`src/rtl/braille_entry_capture_pkg.sv`:
```
// Shared cell width, default code length and entry state encoding.
package braille_pkg;
    localparam int CELL_W     = 4;
    localparam int DIGITS_DEF = 4;

    typedef enum logic [1:0] {
        ST_COLLECT = 2'd0,
        ST_FULL    = 2'd1,
        ST_PRESENT = 2'd2
    } entry_state_t;
endpackage

```
`src/rtl/braille_entry_capture_if.sv`:
```
// Code hand-off bundle between the entry capture block and the downstream checker.
interface braille_entry_capture_if #(
    parameter int DIGITS = braille_pkg::DIGITS_DEF
);
    import braille_pkg::*;

    logic [CELL_W*DIGITS-1:0] code_out;
    logic                     code_valid;
    logic                     code_ready;
    logic [2:0]               digit_count;
    logic [CELL_W-1:0]        last_cell;
    logic                     entry_err;

    modport master (
        output code_out, code_valid, digit_count, last_cell, entry_err,
        input  code_ready
    );

    modport slave (
        input  code_out, code_valid, digit_count, last_cell, entry_err,
        output code_ready
    );
endinterface

```
`src/rtl/braille_entry_capture_btn_debounce.sv`:
```
// Button conditioner: 2-flop synchronizer, stability debouncer, press strobe.
// Latency: strobe 2+DEBOUNCE_CYCLES edges after the first sampled press.
// Backpressure: none; the strobe is a single-cycle pulse.
module btn_debounce #(
    parameter int DEBOUNCE_CYCLES = 4,
    parameter bit IDLE_LVL        = 1'b0
) (
    input  logic clk,
    input  logic rst,
    input  logic btn,
    output logic press_stb
);
    localparam int CW = (DEBOUNCE_CYCLES > 1) ? $clog2(DEBOUNCE_CYCLES) : 1;

    logic          sync1;
    logic          sync2;
    logic          deb;
    logic [CW-1:0] cnt;
    logic          cnt_last;

    assign cnt_last = (cnt == CW'(DEBOUNCE_CYCLES - 1));

    always_ff @(posedge clk or posedge rst) begin
        if (rst) begin
            sync1     <= IDLE_LVL;
            sync2     <= IDLE_LVL;
            deb       <= IDLE_LVL;
            cnt       <= '0;
            press_stb <= 1'b0;
        end else begin
            sync1     <= btn;
            sync2     <= sync1;
            press_stb <= 1'b0;
            // The accepting sample is the DEBOUNCE_CYCLES-th consecutive mismatch.
            if (sync2 != deb) begin
                if (cnt_last) begin
                    deb       <= sync2;
                    cnt       <= '0;
                    press_stb <= (sync2 != IDLE_LVL);
                end else begin
                    cnt <= cnt + 1'b1;
                end
            end else begin
                cnt <= '0;
            end
        end
    end
endmodule

```
`src/rtl/braille_entry_capture.sv`:
```
// Braille code entry: debounced load/submit buttons assemble DIGITS cells into a code.
// Latency: cell captured 1 edge after the load strobe; code_valid 1 edge after submit.
// Backpressure: code_out/code_valid hold until an edge with code_ready high.
module braille_entry_capture
    import braille_pkg::*;
#(
    parameter int DEBOUNCE_CYCLES = 4,
    parameter int DIGITS          = DIGITS_DEF
) (
    input  logic                    clk,
    input  logic                    rst,
    input  logic                    load_btn,
    input  logic [CELL_W-1:0]       cell_in,
    input  logic                    pound_n,
    braille_entry_capture_if.master cap
);
    localparam int CODE_W = CELL_W * DIGITS;

    logic load_stb;
    logic sub_stb;

    entry_state_t      state_q,  state_d;
    logic [CODE_W-1:0] code_q,   code_d;
    logic [2:0]        count_q,  count_d;
    logic [CELL_W-1:0] last_q,   last_d;
    logic              valid_q,  valid_d;
    logic              err_q,    err_d;

    btn_debounce #(.DEBOUNCE_CYCLES(DEBOUNCE_CYCLES), .IDLE_LVL(1'b0)) u_load_db (
        .clk       (clk),
        .rst       (rst),
        .btn       (load_btn),
        .press_stb (load_stb)
    );

    btn_debounce #(.DEBOUNCE_CYCLES(DEBOUNCE_CYCLES), .IDLE_LVL(1'b1)) u_pound_db (
        .clk       (clk),
        .rst       (rst),
        .btn       (pound_n),
        .press_stb (sub_stb)
    );

    always_ff @(posedge clk or posedge rst) begin
        if (rst) begin
            state_q <= ST_COLLECT;
            code_q  <= '0;
            count_q <= '0;
            last_q  <= '0;
            valid_q <= 1'b0;
            err_q   <= 1'b0;
        end else begin
            state_q <= state_d;
            code_q  <= code_d;
            count_q <= count_d;
            last_q  <= last_d;
            valid_q <= valid_d;
            err_q   <= err_d;
        end
    end

    // Submit takes priority over a coincident load in every state.
    always_comb begin
        state_d = state_q;
        code_d  = code_q;
        count_d = count_q;
        last_d  = last_q;
        valid_d = valid_q;
        err_d   = 1'b0;
        case (state_q)
            ST_COLLECT: begin
                if (sub_stb) begin
                    err_d   = 1'b1;
                    code_d  = '0;
                    count_d = '0;
                end else if (load_stb) begin
                    code_d  = (code_q << CELL_W) | CODE_W'(cell_in);
                    count_d = count_q + 3'd1;
                    last_d  = cell_in;
                    if (count_q == 3'(DIGITS - 1)) begin
                        state_d = ST_FULL;
                    end
                end
            end
            ST_FULL: begin
                if (sub_stb) begin
                    valid_d = 1'b1;
                    state_d = ST_PRESENT;
                end else if (load_stb) begin
                    err_d = 1'b1;
                end
            end
            ST_PRESENT: begin
                if (cap.code_ready) begin
                    valid_d = 1'b0;
                    code_d  = '0;
                    count_d = '0;
                    state_d = ST_COLLECT;
                end
            end
            default: state_d = ST_COLLECT;
        endcase
    end

    assign cap.code_out    = code_q;
    assign cap.code_valid  = valid_q;
    assign cap.digit_count = count_q;
    assign cap.last_cell   = last_q;
    assign cap.entry_err   = err_q;
endmodule

```
`src/flat_wrapper.sv`:
```
// flat-port wrapper written by rule: the top's interface ports become plain ports
module braille_entry_capture_flat import braille_pkg::*;
#(
    parameter int DEBOUNCE_CYCLES = 4,
    parameter int DIGITS          = DIGITS_DEF
)
  (clk, rst, load_btn, cell_in, pound_n, cap_code_out, cap_code_valid, cap_digit_count, cap_last_cell, cap_entry_err, cap_code_ready);
  braille_entry_capture_if #(.DIGITS(DIGITS)) cap_i ();
  input  logic clk;
  input  logic rst;
  input  logic load_btn;
  input  logic [CELL_W-1:0] cell_in;
  input  logic pound_n;
  output wire logic [$bits(cap_i.code_out)-1:0] cap_code_out;
  output wire logic [$bits(cap_i.code_valid)-1:0] cap_code_valid;
  output wire logic [$bits(cap_i.digit_count)-1:0] cap_digit_count;
  output wire logic [$bits(cap_i.last_cell)-1:0] cap_last_cell;
  output wire logic [$bits(cap_i.entry_err)-1:0] cap_entry_err;
  input wire logic [$bits(cap_i.code_ready)-1:0] cap_code_ready;
  assign cap_code_out = cap_i.code_out;
  assign cap_code_valid = cap_i.code_valid;
  assign cap_digit_count = cap_i.digit_count;
  assign cap_last_cell = cap_i.last_cell;
  assign cap_entry_err = cap_i.entry_err;
  assign cap_i.code_ready = cap_code_ready;
  braille_entry_capture #(.DEBOUNCE_CYCLES(DEBOUNCE_CYCLES), .DIGITS(DIGITS)) u_core (.clk(clk), .rst(rst), .load_btn(load_btn), .cell_in(cell_in), .pound_n(pound_n), .cap(cap_i));
endmodule
```
`config.mk`:
```
export PLATFORM = asap7
export DESIGN_NAME = braille_entry_capture_flat
export DESIGN_NICKNAME = d
export VERILOG_FILES = /design/src/rtl/braille_entry_capture_pkg.sv /design/src/rtl/braille_entry_capture_if.sv /design/src/rtl/braille_entry_capture_btn_debounce.sv /design/src/rtl/braille_entry_capture.sv /design/src/flat_wrapper.sv
export SDC_FILE = /design/constraint.sdc
export NUM_CORES = 1
export LEC_CHECK = 0
export BUFFER_PORTS_ARGS = -buffer_cell BUFx2_ASAP7_75t_R
export CORE_ASPECT_RATIO = 0.6
export CORE_MARGIN = 2
export CORE_UTILIZATION = 56
export CORNER = TC
export DETAILED_ROUTE_END_ITERATION = 8
export PLACE_DENSITY = 0.81
export SYNTH_ARGS = -nofsm -noshare
export SYNTH_HDL_FRONTEND = slang
export SYNTH_HIERARCHICAL = 1
export SYNTH_MINIMUM_KEEP_SIZE = 0
export SYNTH_SLANG_ARGS = --single-unit
```
`constraint.sdc`:
```
# times in ps, capacitances in fF
create_clock -name clk -period 290 [get_ports clk]
set_input_delay 58 -clock clk [delete_from_list [all_inputs] [get_ports clk]]
set_output_delay 58 -clock clk [all_outputs]
set_load 2 [all_outputs]
```
==> impl_summary.log, run 1 <==
[metrics] cell area after placement: 29.5 µm²
[metrics] number of rows created at floorplan: 18
[metrics] setup slack of the critical path after layout: about 37 ps
[metrics] floorplan die area: 115 µm²
[metrics] critical path arrival: 288 ps
[metrics] area share of and/or/nand/nor cells after synthesis: 9.32%
[metrics] CP Capture Type: flip-flop
[metrics] initial core utilization: about 60%
[metrics] via count: 1,596
[metrics] global-route total usage across every layer: slightly below 5%
[metrics] Syn Area/Cell: about 0.16 µm²
[metrics] I/O pin cnt: 34
[metrics] HPWL after DPL: 356 µm
[metrics] yosys warns: 35
[metrics] number of instances in the synthesized netlist: 153
[metrics] DR iter-0 viols: 66
[metrics] number of detailed-route iterations in the first pass: 4
[metrics] width of the chip: around 13 µm
[metrics] post-synthesis share of cell area spent on full adders, half adders and majority gates: 0%
[metrics] predominant post-synthesis flop cell: DFFASRHQNx1
[metrics] total CTS buffers: 5
[metrics] top post-synthesis cells by area: DFFASRHQNx1, INVx1, AO22x2, AND2x2, AO22x1
[metrics] setup repair after global routing missed its margin: false
[metrics] number of hold-slack violations in the final timing report: 0
[metrics] fraction of registers with async set or reset after synthesis: 100%
[metrics] end of the worst register-to-register path: u_core/cap.digit_count[2]
[metrics] final period utilization: between 80 and 90%
[metrics] final net count: 237
[metrics] post-synthesis cell type count: 26
[metrics] peak supply drop: around 4500 µV
[metrics] Antenna Nets Post-Route: 0
[metrics] total length of routed M4 wires: about 52 µm
[metrics] Max Cap Violations: 0
[metrics] Worst EP required: between 300 and 400 ps
[metrics] largest net degree at the start of global routing: 28
[metrics] post-route setup TNS: 0 ps
[metrics] worst path bufs/invs: 1
[metrics] Ant. Diodes: 0
[metrics] reg-to-reg setup timing slack: 37 ps
[metrics] fraction of layout instances using a drive strength above 1: approximately a third
[metrics] DRC errors left: 0
[metrics] hold crit path type: in -> async
[metrics] most repeated cell in the gate-level netlist after synthesis: INVx1
[metrics] setup bufs post-CTS: 0
[metrics] crit path capture: u_core/cap.digit_count[2]
[metrics] cell type with the highest aggregate area in the netlist: DFFASRHQNx1
[metrics] final RePlAce weighted congestion: around 0.56
[metrics] status: finished, final reports clean
[metrics] logic depth of the worst setup path including buffers: 4
[metrics] most numerous cell types in the synthesized netlist: INVx1, DFFASRHQNx1, AO22x2
[metrics] crit path launch: u_core/state_q[1]
[metrics] CTS max path bufs: 2
[metrics] dominant combinational cell family by area after synthesis: compound AO/OA/AOI/OAI gates
[metrics] power per unit of standard cell area: 15,300 nW/µm²
[metrics] complex-gate fraction of the synthesized area: a little under a fifth
[metrics] post-synthesis share of cell area spent on xor and xnor gates: 2.81%
[metrics] wire length of the first global-routing pass: 733 µm
[metrics] delay-heaviest family, CP: flip-flops
[metrics] time the worst path needs with I/O delays and setup: between 200 and 300 ps
[metrics] Slew headroom: 73.0%
[metrics] post-cts sizing count: 0
[metrics] Worst Setup Start Kind: flip-flop
[metrics] reg2reg start: u_core/state_q[1]
[metrics] multi-input logic area: 7.71 µm²
[metrics] routed wire length: 445 µm
[metrics] core area: 41.5 µm²
[metrics] CP peak stage delay: 87 ps
[metrics] worst clock skew: 4.84 ps
[metrics] cell with the biggest individual delay on the critical path: DFFASRHQNx1
[metrics] critical path fanouts, max: 17
[metrics] number of max-slew violations in the final report: 0
[metrics] critical path, cell by cell: INVx1 > OR3x1 > NAND2x2 > AO221x2
[metrics] slew at the pin closest to its max-slew limit: 86.4 ps
[metrics] top cell type's share of synthesized area: 59.4%
[metrics] clock latency reported for the late side of the worst-skew pair: 52 ps
[metrics] Routed M3 length: roughly 220 µm
[metrics] Root Buffer Master: BUFx2
[metrics] worst slack at placement: 47.9 ps
[metrics] clock sinks: 39
[metrics] H-tree levels: 2
[metrics] vias in the first global route: 1,490
[metrics] post-synthesis cell area: 24.9 µm²
[metrics] fillers: between 150 and 200
[metrics] Synth Register Bits: 39
[metrics] worst setup path category: reg -> reg
[metrics] Die Height: around 9 µm
[metrics] fraction of the yosys area taken by sequential cells: approximately 59%
[metrics] r2r worst-path depth: 4
[metrics] wire length on M2: 150 µm
[metrics] CTS tree: built
[metrics] average routed wire per standard cell: around 1.7 µm
[metrics] number of port buffers: 33
[metrics] sequential cell area: about 15 µm²
[metrics] final-report setup violation count: 0
[metrics] number of vias per cell: 6.02
[metrics] final total power: 0.465 mW
[metrics] CTS clk-pin slew, worst paths: 35 ps
[metrics] synth-to-layout area growth: 22.2%
[metrics] highest achievable clock rate: 3960 MHz
[metrics] leakage power: approximately 20 nW
[metrics] total overflow reported by the global router: 0
[metrics] area of all placed cells without fillers: 30.4 µm²
==> cell usage in the layout (no fill, tap or decap), drive strengths merged <==
cell and instances:
AND2 9, AOI21 6, TIEHI 39, NAND2 3, AOI22 1, AND4 2, DFFASRHQN 39, AND3 4
BUF 44, AO21 5, OA21 4, NOR2 5, INV 41, AO33 1, OA31 1, AO22 16
OR3 2, AO221 1, OAI21 2, XOR2 4
==> how the worst min path moves through the flow <==
| stage | slack, ps | end | cells after the start | start |
|---|---|---|---|---|
| floorplan | 47 | u_core/u_load_db/sync2 | 1 | u_core/u_load_db/sync1 |
| global placement | 47 | u_core/u_pound_db/sync2 | 1 | u_core/u_pound_db/sync1 |
| detailed placement | 49 | u_core/u_pound_db/sync2 | 1 | u_core/u_pound_db/sync1 |
| CTS | 10 | u_core/u_load_db/press_stb | 2 | rst |
| global route | 9 | u_core/u_load_db/press_stb | 2 | rst |
| finish | 10 | u_core/u_load_db/press_stb | 2 | rst |
==> worst register-to-register path, stage delays in order, from the launching register on <==
cell and delay, ps:
DFFASRHQNx1 87, INVx1 32, OR3x1 41, NAND2x2 34, AO221x2 41
==> report_power, final <==
group	switching [mW]	total, mW	internal [mW]
logic	0.0833	0.164	0.0803
clock network	0.0493	0.0880	0.0387
registers	0.0311	0.214	0.183
==> logic make-up after synthesis <==
group | after synthesis
other | 3
buffers and inverters | 45
AOI/OAI and AO/OA | 37
and+or+nand+nor | 25
DFF | 39
xor gates and xnor gates | 4
==> through the flow <==
stage | cells | hold WS (ps) | utilization [%]
finish | 265 | 10.3 | 73.3
global route | 265 | 8.79 | 73.3
CTS | 265 | 10.3 | 73.3
detailed placement | 255 | 48.9 | 71.2
global placement | 255 | 47.3 | 71.2
floorplan | 189 | 46.6 | -
==> state kept, by name, indices dropped and copies added (netlist names) <==
signal                       count
u_core/cap.code_out             16
u_core/cap.last_cell             4
u_core/cap.digit_count           3
u_core/state_q                   2
u_core/u_load_db/cnt             2
u_core/u_pound_db/cnt            2
u_core/cap.code_valid            1
u_core/cap.entry_err             1
u_core/u_load_db/deb             1
u_core/u_load_db/press_stb       1
u_core/u_load_db/sync1           1
u_core/u_load_db/sync2           1
u_core/u_pound_db/deb            1
u_core/u_pound_db/press_stb      1
u_core/u_pound_db/sync1          1
u_core/u_pound_db/sync2          1
==> repair_timing <==
| action | 4_1_cts | 5_1_grt |
|---|---|---|
| hold buffers | 2 | 0 |
| hold endpoints to repair | 2 | 0 |
| endpoints found under the setup margin | 0 | 0 |
==> final cells by class <==
| type | count | area share, % |
|---|---|---|
| clock buffers | 8 | 2.35 |
| flip-flops and latches | 39 | 48.6 |
| inverters | 41 | 5.90 |
| repair buffers | 36 | 8.68 |
| multi-input cells | 66 | 25.4 |
| tie cells | 39 | 5.61 |
| well taps | 36 | 3.45 |
==> metal layers <==
metal	share of wire (%)	GRT usage, %	vias up
M1	-	-	583
M2	34	9.74	859
M3	49	9.47	125
M4	12	2.64	29
M5	5.6	1.85	0
M6	0	0	0
M7	0	0	-
Power figures use the tool's default switching activity.
==> run 2, diff against run 1 <==
--- a/config.mk
+++ b/config.mk
@@ -5,13 +5,14 @@
 export SDC_FILE = /design/constraint.sdc
 export NUM_CORES = 1
 export LEC_CHECK = 0
+export ABC_AREA = 1
 export BUFFER_PORTS_ARGS = -buffer_cell BUFx2_ASAP7_75t_R
 export CORE_ASPECT_RATIO = 0.6
 export CORE_MARGIN = 2
 export CORE_UTILIZATION = 56
 export CORNER = TC
 export DETAILED_ROUTE_END_ITERATION = 8
-export PLACE_DENSITY = 0.81
+export PLACE_DENSITY = 0.8
 export SYNTH_ARGS = -nofsm -noshare
 export SYNTH_HDL_FRONTEND = slang
 export SYNTH_HIERARCHICAL = 1
==> run 2 against run 1 <==
  * Combinational power rose by 55%
  * Sequential power rose by 35%
  * Flip-flop and latch count did not move
  * Die area rose by 5.8%
  * Total power rose by 36%
  * Clock-buffer cell count fell by 1
  * Synthesized area rose by 9.3%
  * Hold slack got worse by 2.7 ps
  * Routed wire length fell by 3.4%
  * Clock skew rose by 0.46 ps
  * Non-clock buffer count did not move
  * Critical path type is now reg -> out
  * Critical endpoint is now cap_digit_count[0]
  * Highest routed layer unchanged
==> impl_summary.log, run 2 <==
[metrics] final period utilization: 88.1% (was 87.1%)
[metrics] number of max-slew violations in the final report: 0 (unchanged)
[metrics] cell with the biggest individual delay on the critical path: DFFASRHQNx1 (unchanged)
[metrics] highest achievable clock rate: 3920 MHz (was 3960 MHz)
[metrics] width of the chip: 13.0 µm (was 12.6 µm)
[metrics] final net count: 264 (was 237)
[metrics] number of port buffers: 33 (unchanged)
[metrics] hold crit path type: in -> async (unchanged)
[metrics] cell type with the highest aggregate area in the netlist: DFFASRHQNx1 (unchanged)
[metrics] DRC errors left: 0 (unchanged)
[metrics] global-route total usage across every layer: 4.49% (was 4.83%)
[metrics] Slew headroom: 66.2% (was 73.0%)
[metrics] most numerous cell types in the synthesized netlist: INVx1, DFFASRHQNx1, OAI21x1 (was INVx1, DFFASRHQNx1, AO22x2)
[metrics] dominant combinational cell family by area after synthesis: simple AND/OR/NAND/NOR gates (was compound AO/OA/AOI/OAI gates)
[metrics] area of all placed cells without fillers: 32.8 µm² (was 30.4 µm²)
[metrics] slew at the pin closest to its max-slew limit: 108 ps (was 86.4 ps)
[metrics] most common library cell in the layout ignoring fill and taps: INVx1 (was BUFx2)
[metrics] core area: 45.7 µm² (was 41.5 µm²)
[metrics] total CTS buffers: 5 (unchanged)
[metrics] final total power: 0.633 mW (was 0.465 mW)
[metrics] commonest cells after routing, fill and taps aside: INVx1, BUFx2, DFFASRHQNx1, TIEHIx1, OAI21x1 (was BUFx2, INVx1, DFFASRHQNx1, TIEHIx1, AO22x2)
[metrics] average routed wire per standard cell: 1.46 µm (was 1.68 µm)
[metrics] fraction of registers with async set or reset after synthesis: 100% (unchanged)
[metrics] number of rows created at floorplan: 19 (was 18)
[metrics] fraction of layout instances using a drive strength above 1: 23.8% (was 32.3%)
[metrics] top cell type's share of synthesized area: 54.4% (was 59.4%)
[metrics] area share of and/or/nand/nor cells after synthesis: 20.7% (was 9.32%)
[metrics] Syn Area/Cell: 0.152 µm² (was 0.163 µm²)
[metrics] power per unit of standard cell area: 19,300 nW/µm² (was 15,300 nW/µm²)
[metrics] CTS tree: built (unchanged)
[metrics] HPWL after DPL: 352 µm (was 356 µm)
[metrics] DR iter-0 viols: 27 (was 66)
[metrics] number of detailed-route iterations in the first pass: 4 (unchanged)
[metrics] synth-to-layout area growth: 20.7% (was 22.2%)
[metrics] routed wire length: 430 µm (was 445 µm)
[metrics] CP Capture Type: primary output (was flip-flop)
[metrics] Synth Register Bits: 39 (unchanged)
[metrics] leakage power: 20.6 nW (was 20.4 nW)
[metrics] total overflow reported by the global router: 0 (unchanged)
[metrics] time the worst path needs with I/O delays and setup: 255 ps (was 253 ps)
[metrics] number of vias per cell: 5.59 (was 6.02)
[metrics] Root Buffer Master: BUFx2 (unchanged)
[metrics] I/O pin cnt: 34 (unchanged)
[metrics] fraction of the yosys area taken by sequential cells: 54.4% (was 59.4%)
[metrics] number of flip-flops under the largest register name: 16 (unchanged)
[metrics] post-synthesis share of cell area spent on full adders, half adders and majority gates: 0% (unchanged)
[metrics] post-synthesis cell type count: 23 (was 26)
[metrics] Post-Route Hold Slack: 7.61 ps (was 10.3 ps)
[metrics] complex-gate fraction of the synthesized area: 12.4% (was 18.9%)
[metrics] placed instance count: 284 (was 255)
[metrics] Antenna Nets Post-Route: 0 (unchanged)
[metrics] worst setup path category: reg -> out (was reg -> reg)
[metrics] CTS max path bufs: 2 (unchanged)
[metrics] critical path fanouts, max: 5 (was 17)
[metrics] largest net degree at the start of global routing: 28 (unchanged)
[metrics] post-synthesis cell area: 27.2 µm² (was 24.9 µm²)
[metrics] utilization of the core after routing: 71.8% (was 73.3%)
[metrics] Worst Setup Start Kind: flip-flop (unchanged)
[metrics] final RePlAce weighted congestion: 0.556 (was 0.557)
[metrics] worst slack at placement: 45.0 ps (was 47.9 ps)
[metrics] Worst EP required: 232 ps (was 325 ps)
[metrics] critical path arrival: 197 ps (was 288 ps)
[metrics] worst clock skew: 5.30 ps (was 4.84 ps)
[metrics] vias in the first global route: 1,484 (was 1,490)
[metrics] fin cells: 294 (was 265)
[metrics] initial core utilization: 59.5% (was 60.0%)
[metrics] clock latency reported for the late side of the worst-skew pair: 54 ps (was 52 ps)
[metrics] post-route setup TNS: 0 ps (unchanged)
[metrics] Ant. Diodes: 0 (unchanged)
[metrics] setup slack of the critical path after layout: 34.6 ps (was 37.3 ps)
[metrics] CTS clk-pin slew, worst paths: 38 ps (was 35 ps)
[metrics] number of instances in the synthesized netlist: 179 (was 153)
[metrics] H-tree levels: 2 (unchanged)
[metrics] most repeated cell in the gate-level netlist after synthesis: INVx1 (unchanged)
[metrics] yosys warns: 35 (unchanged)
[metrics] final-report setup violation count: 0 (unchanged)
[metrics] Max Cap Violations: 0 (unchanged)
[metrics] cell area after placement: 32.0 µm² (was 29.5 µm²)
[metrics] post-cts sizing count: 0 (unchanged)
[metrics] setup repair after global routing missed its margin: false (unchanged)
[metrics] clock sinks: 39 (unchanged)
[metrics] floorplan die area: 122 µm² (was 115 µm²)
[metrics] predominant post-synthesis flop cell: DFFASRHQNx1 (unchanged)
[metrics] status: finished, final reports clean (unchanged)
[metrics] post-synthesis share of cell area spent on xor and xnor gates: 3.11% (was 2.81%)
[metrics] peak supply drop: 6780 µV (was 4500 µV)
[metrics] critical path, cell by cell: INVx1 > BUFx2 (was INVx1 > OR3x1 > NAND2x2 > AO221x2)
[metrics] number of hold-slack violations in the final timing report: 0 (unchanged)
[metrics] via count: 1,642 (was 1,596)
[metrics] top post-synthesis cells by area: DFFASRHQNx1, OAI21x1, INVx1, NAND2x1, OR3x1 (was DFFASRHQNx1, INVx1, AO22x2, AND2x2, AO22x1)
[metrics] CP peak stage delay: 89 ps (was 87 ps)
[metrics] wire length of the first global-routing pass: 698 µm (was 733 µm)
[metrics] Die Height: 9.40 µm (was 9.16 µm)
==> run 2: changes by cell type after synthesis, moves of 3 or more <==
cell | previous run | this run
NOR2x1 | 5 | 8
NOR2x2 | 0 | 4
AND2x2 | 9 | 3
AOI21x1 | 6 | 2
OR3x1 | 2 | 13
OA21x2 | 4 | 0
XNOR2x1 | 0 | 3
NAND2x1 | 2 | 19
OAI21x1 | 2 | 25
AO22x2 | 10 | 0
AO22x1 | 6 | 1
XOR2x1 | 4 | 0
AO21x1 | 5 | 1
==> run 2: critical path: cells and delay by family (launching register included) <==
kind | cells | cell delay (ps)
flops | 1 | 89
buf+inv | 2 | 54
==> run 2: logic make-up (layout without fill, tap and decap cells) <==
| group | after synthesis | after routing |
|---|---|---|
| simple gates | 55 | 55 |
| buf+inv | 48 | 89 |
| flops | 39 | 39 |
| compound gates | 29 | 29 |
| xor+xnor | 5 | 5 |
| other cells | 3 | 39 |
==> run 2: what timing repair did <==
item                                   CTS  global route
setup buffers                            0             0
hold buffers                             2             0
setup endpoints to repair                0             0
endpoints found under the hold margin    2             0
==> run 2: final timing paths <==
kind	startpoint	to	slack, ps	cells after the start
setup / recovery	u_core/cap.digit_count[0]	cap_digit_count[0]	35	2
hold / removal	rst	u_core/u_load_db/deb	8	2
setup reg to reg	u_core/state_q[1]	u_core/cap.digit_count[1]	37	5
hold reg to reg	u_core/u_pound_db/sync1	u_core/u_pound_db/sync2	44	1
max in group asynchronous	rst	u_core/cap.code_out[14]	228	3
min in group clk	pound_n	u_core/u_pound_db/sync1	13	2
==> run 2: report_power, final <==
part | switching, mW | leakage [nW] | internal [mW]
clock | 0.0533 | 0.819 | 0.0370
sequential | 0.0650 | 6.44 | 0.223
combinational | 0.143 | 13.3 | 0.112
==> run 2: layout make-up <==
| cell class | instances | area, µm² |
|---|---|---|
| sequential | 39 | 14.8 |
| fill | 247 | 12.9 |
| multi-input combinational | 89 | 9.84 |
| timing repair buffer | 36 | 2.64 |
| inverter | 45 | 2.03 |
| tie | 39 | 1.71 |
| tap | 38 | 1.11 |
| clock buffer | 7 | 0.642 |
| clock inverter | 1 | 0.0875 |
==> run 2: routing by layer <==
metal	up-vias	part of all wire (%)	routed length, µm	global-route usage, %
M4	24	15	64	3.06
M2	872	40	171	10.6
M6	0	0	0	0
M1	641	-	-	-
M5	0	3.7	16	1.53
M7	-	0	0	0
M3	105	41	177	7.21
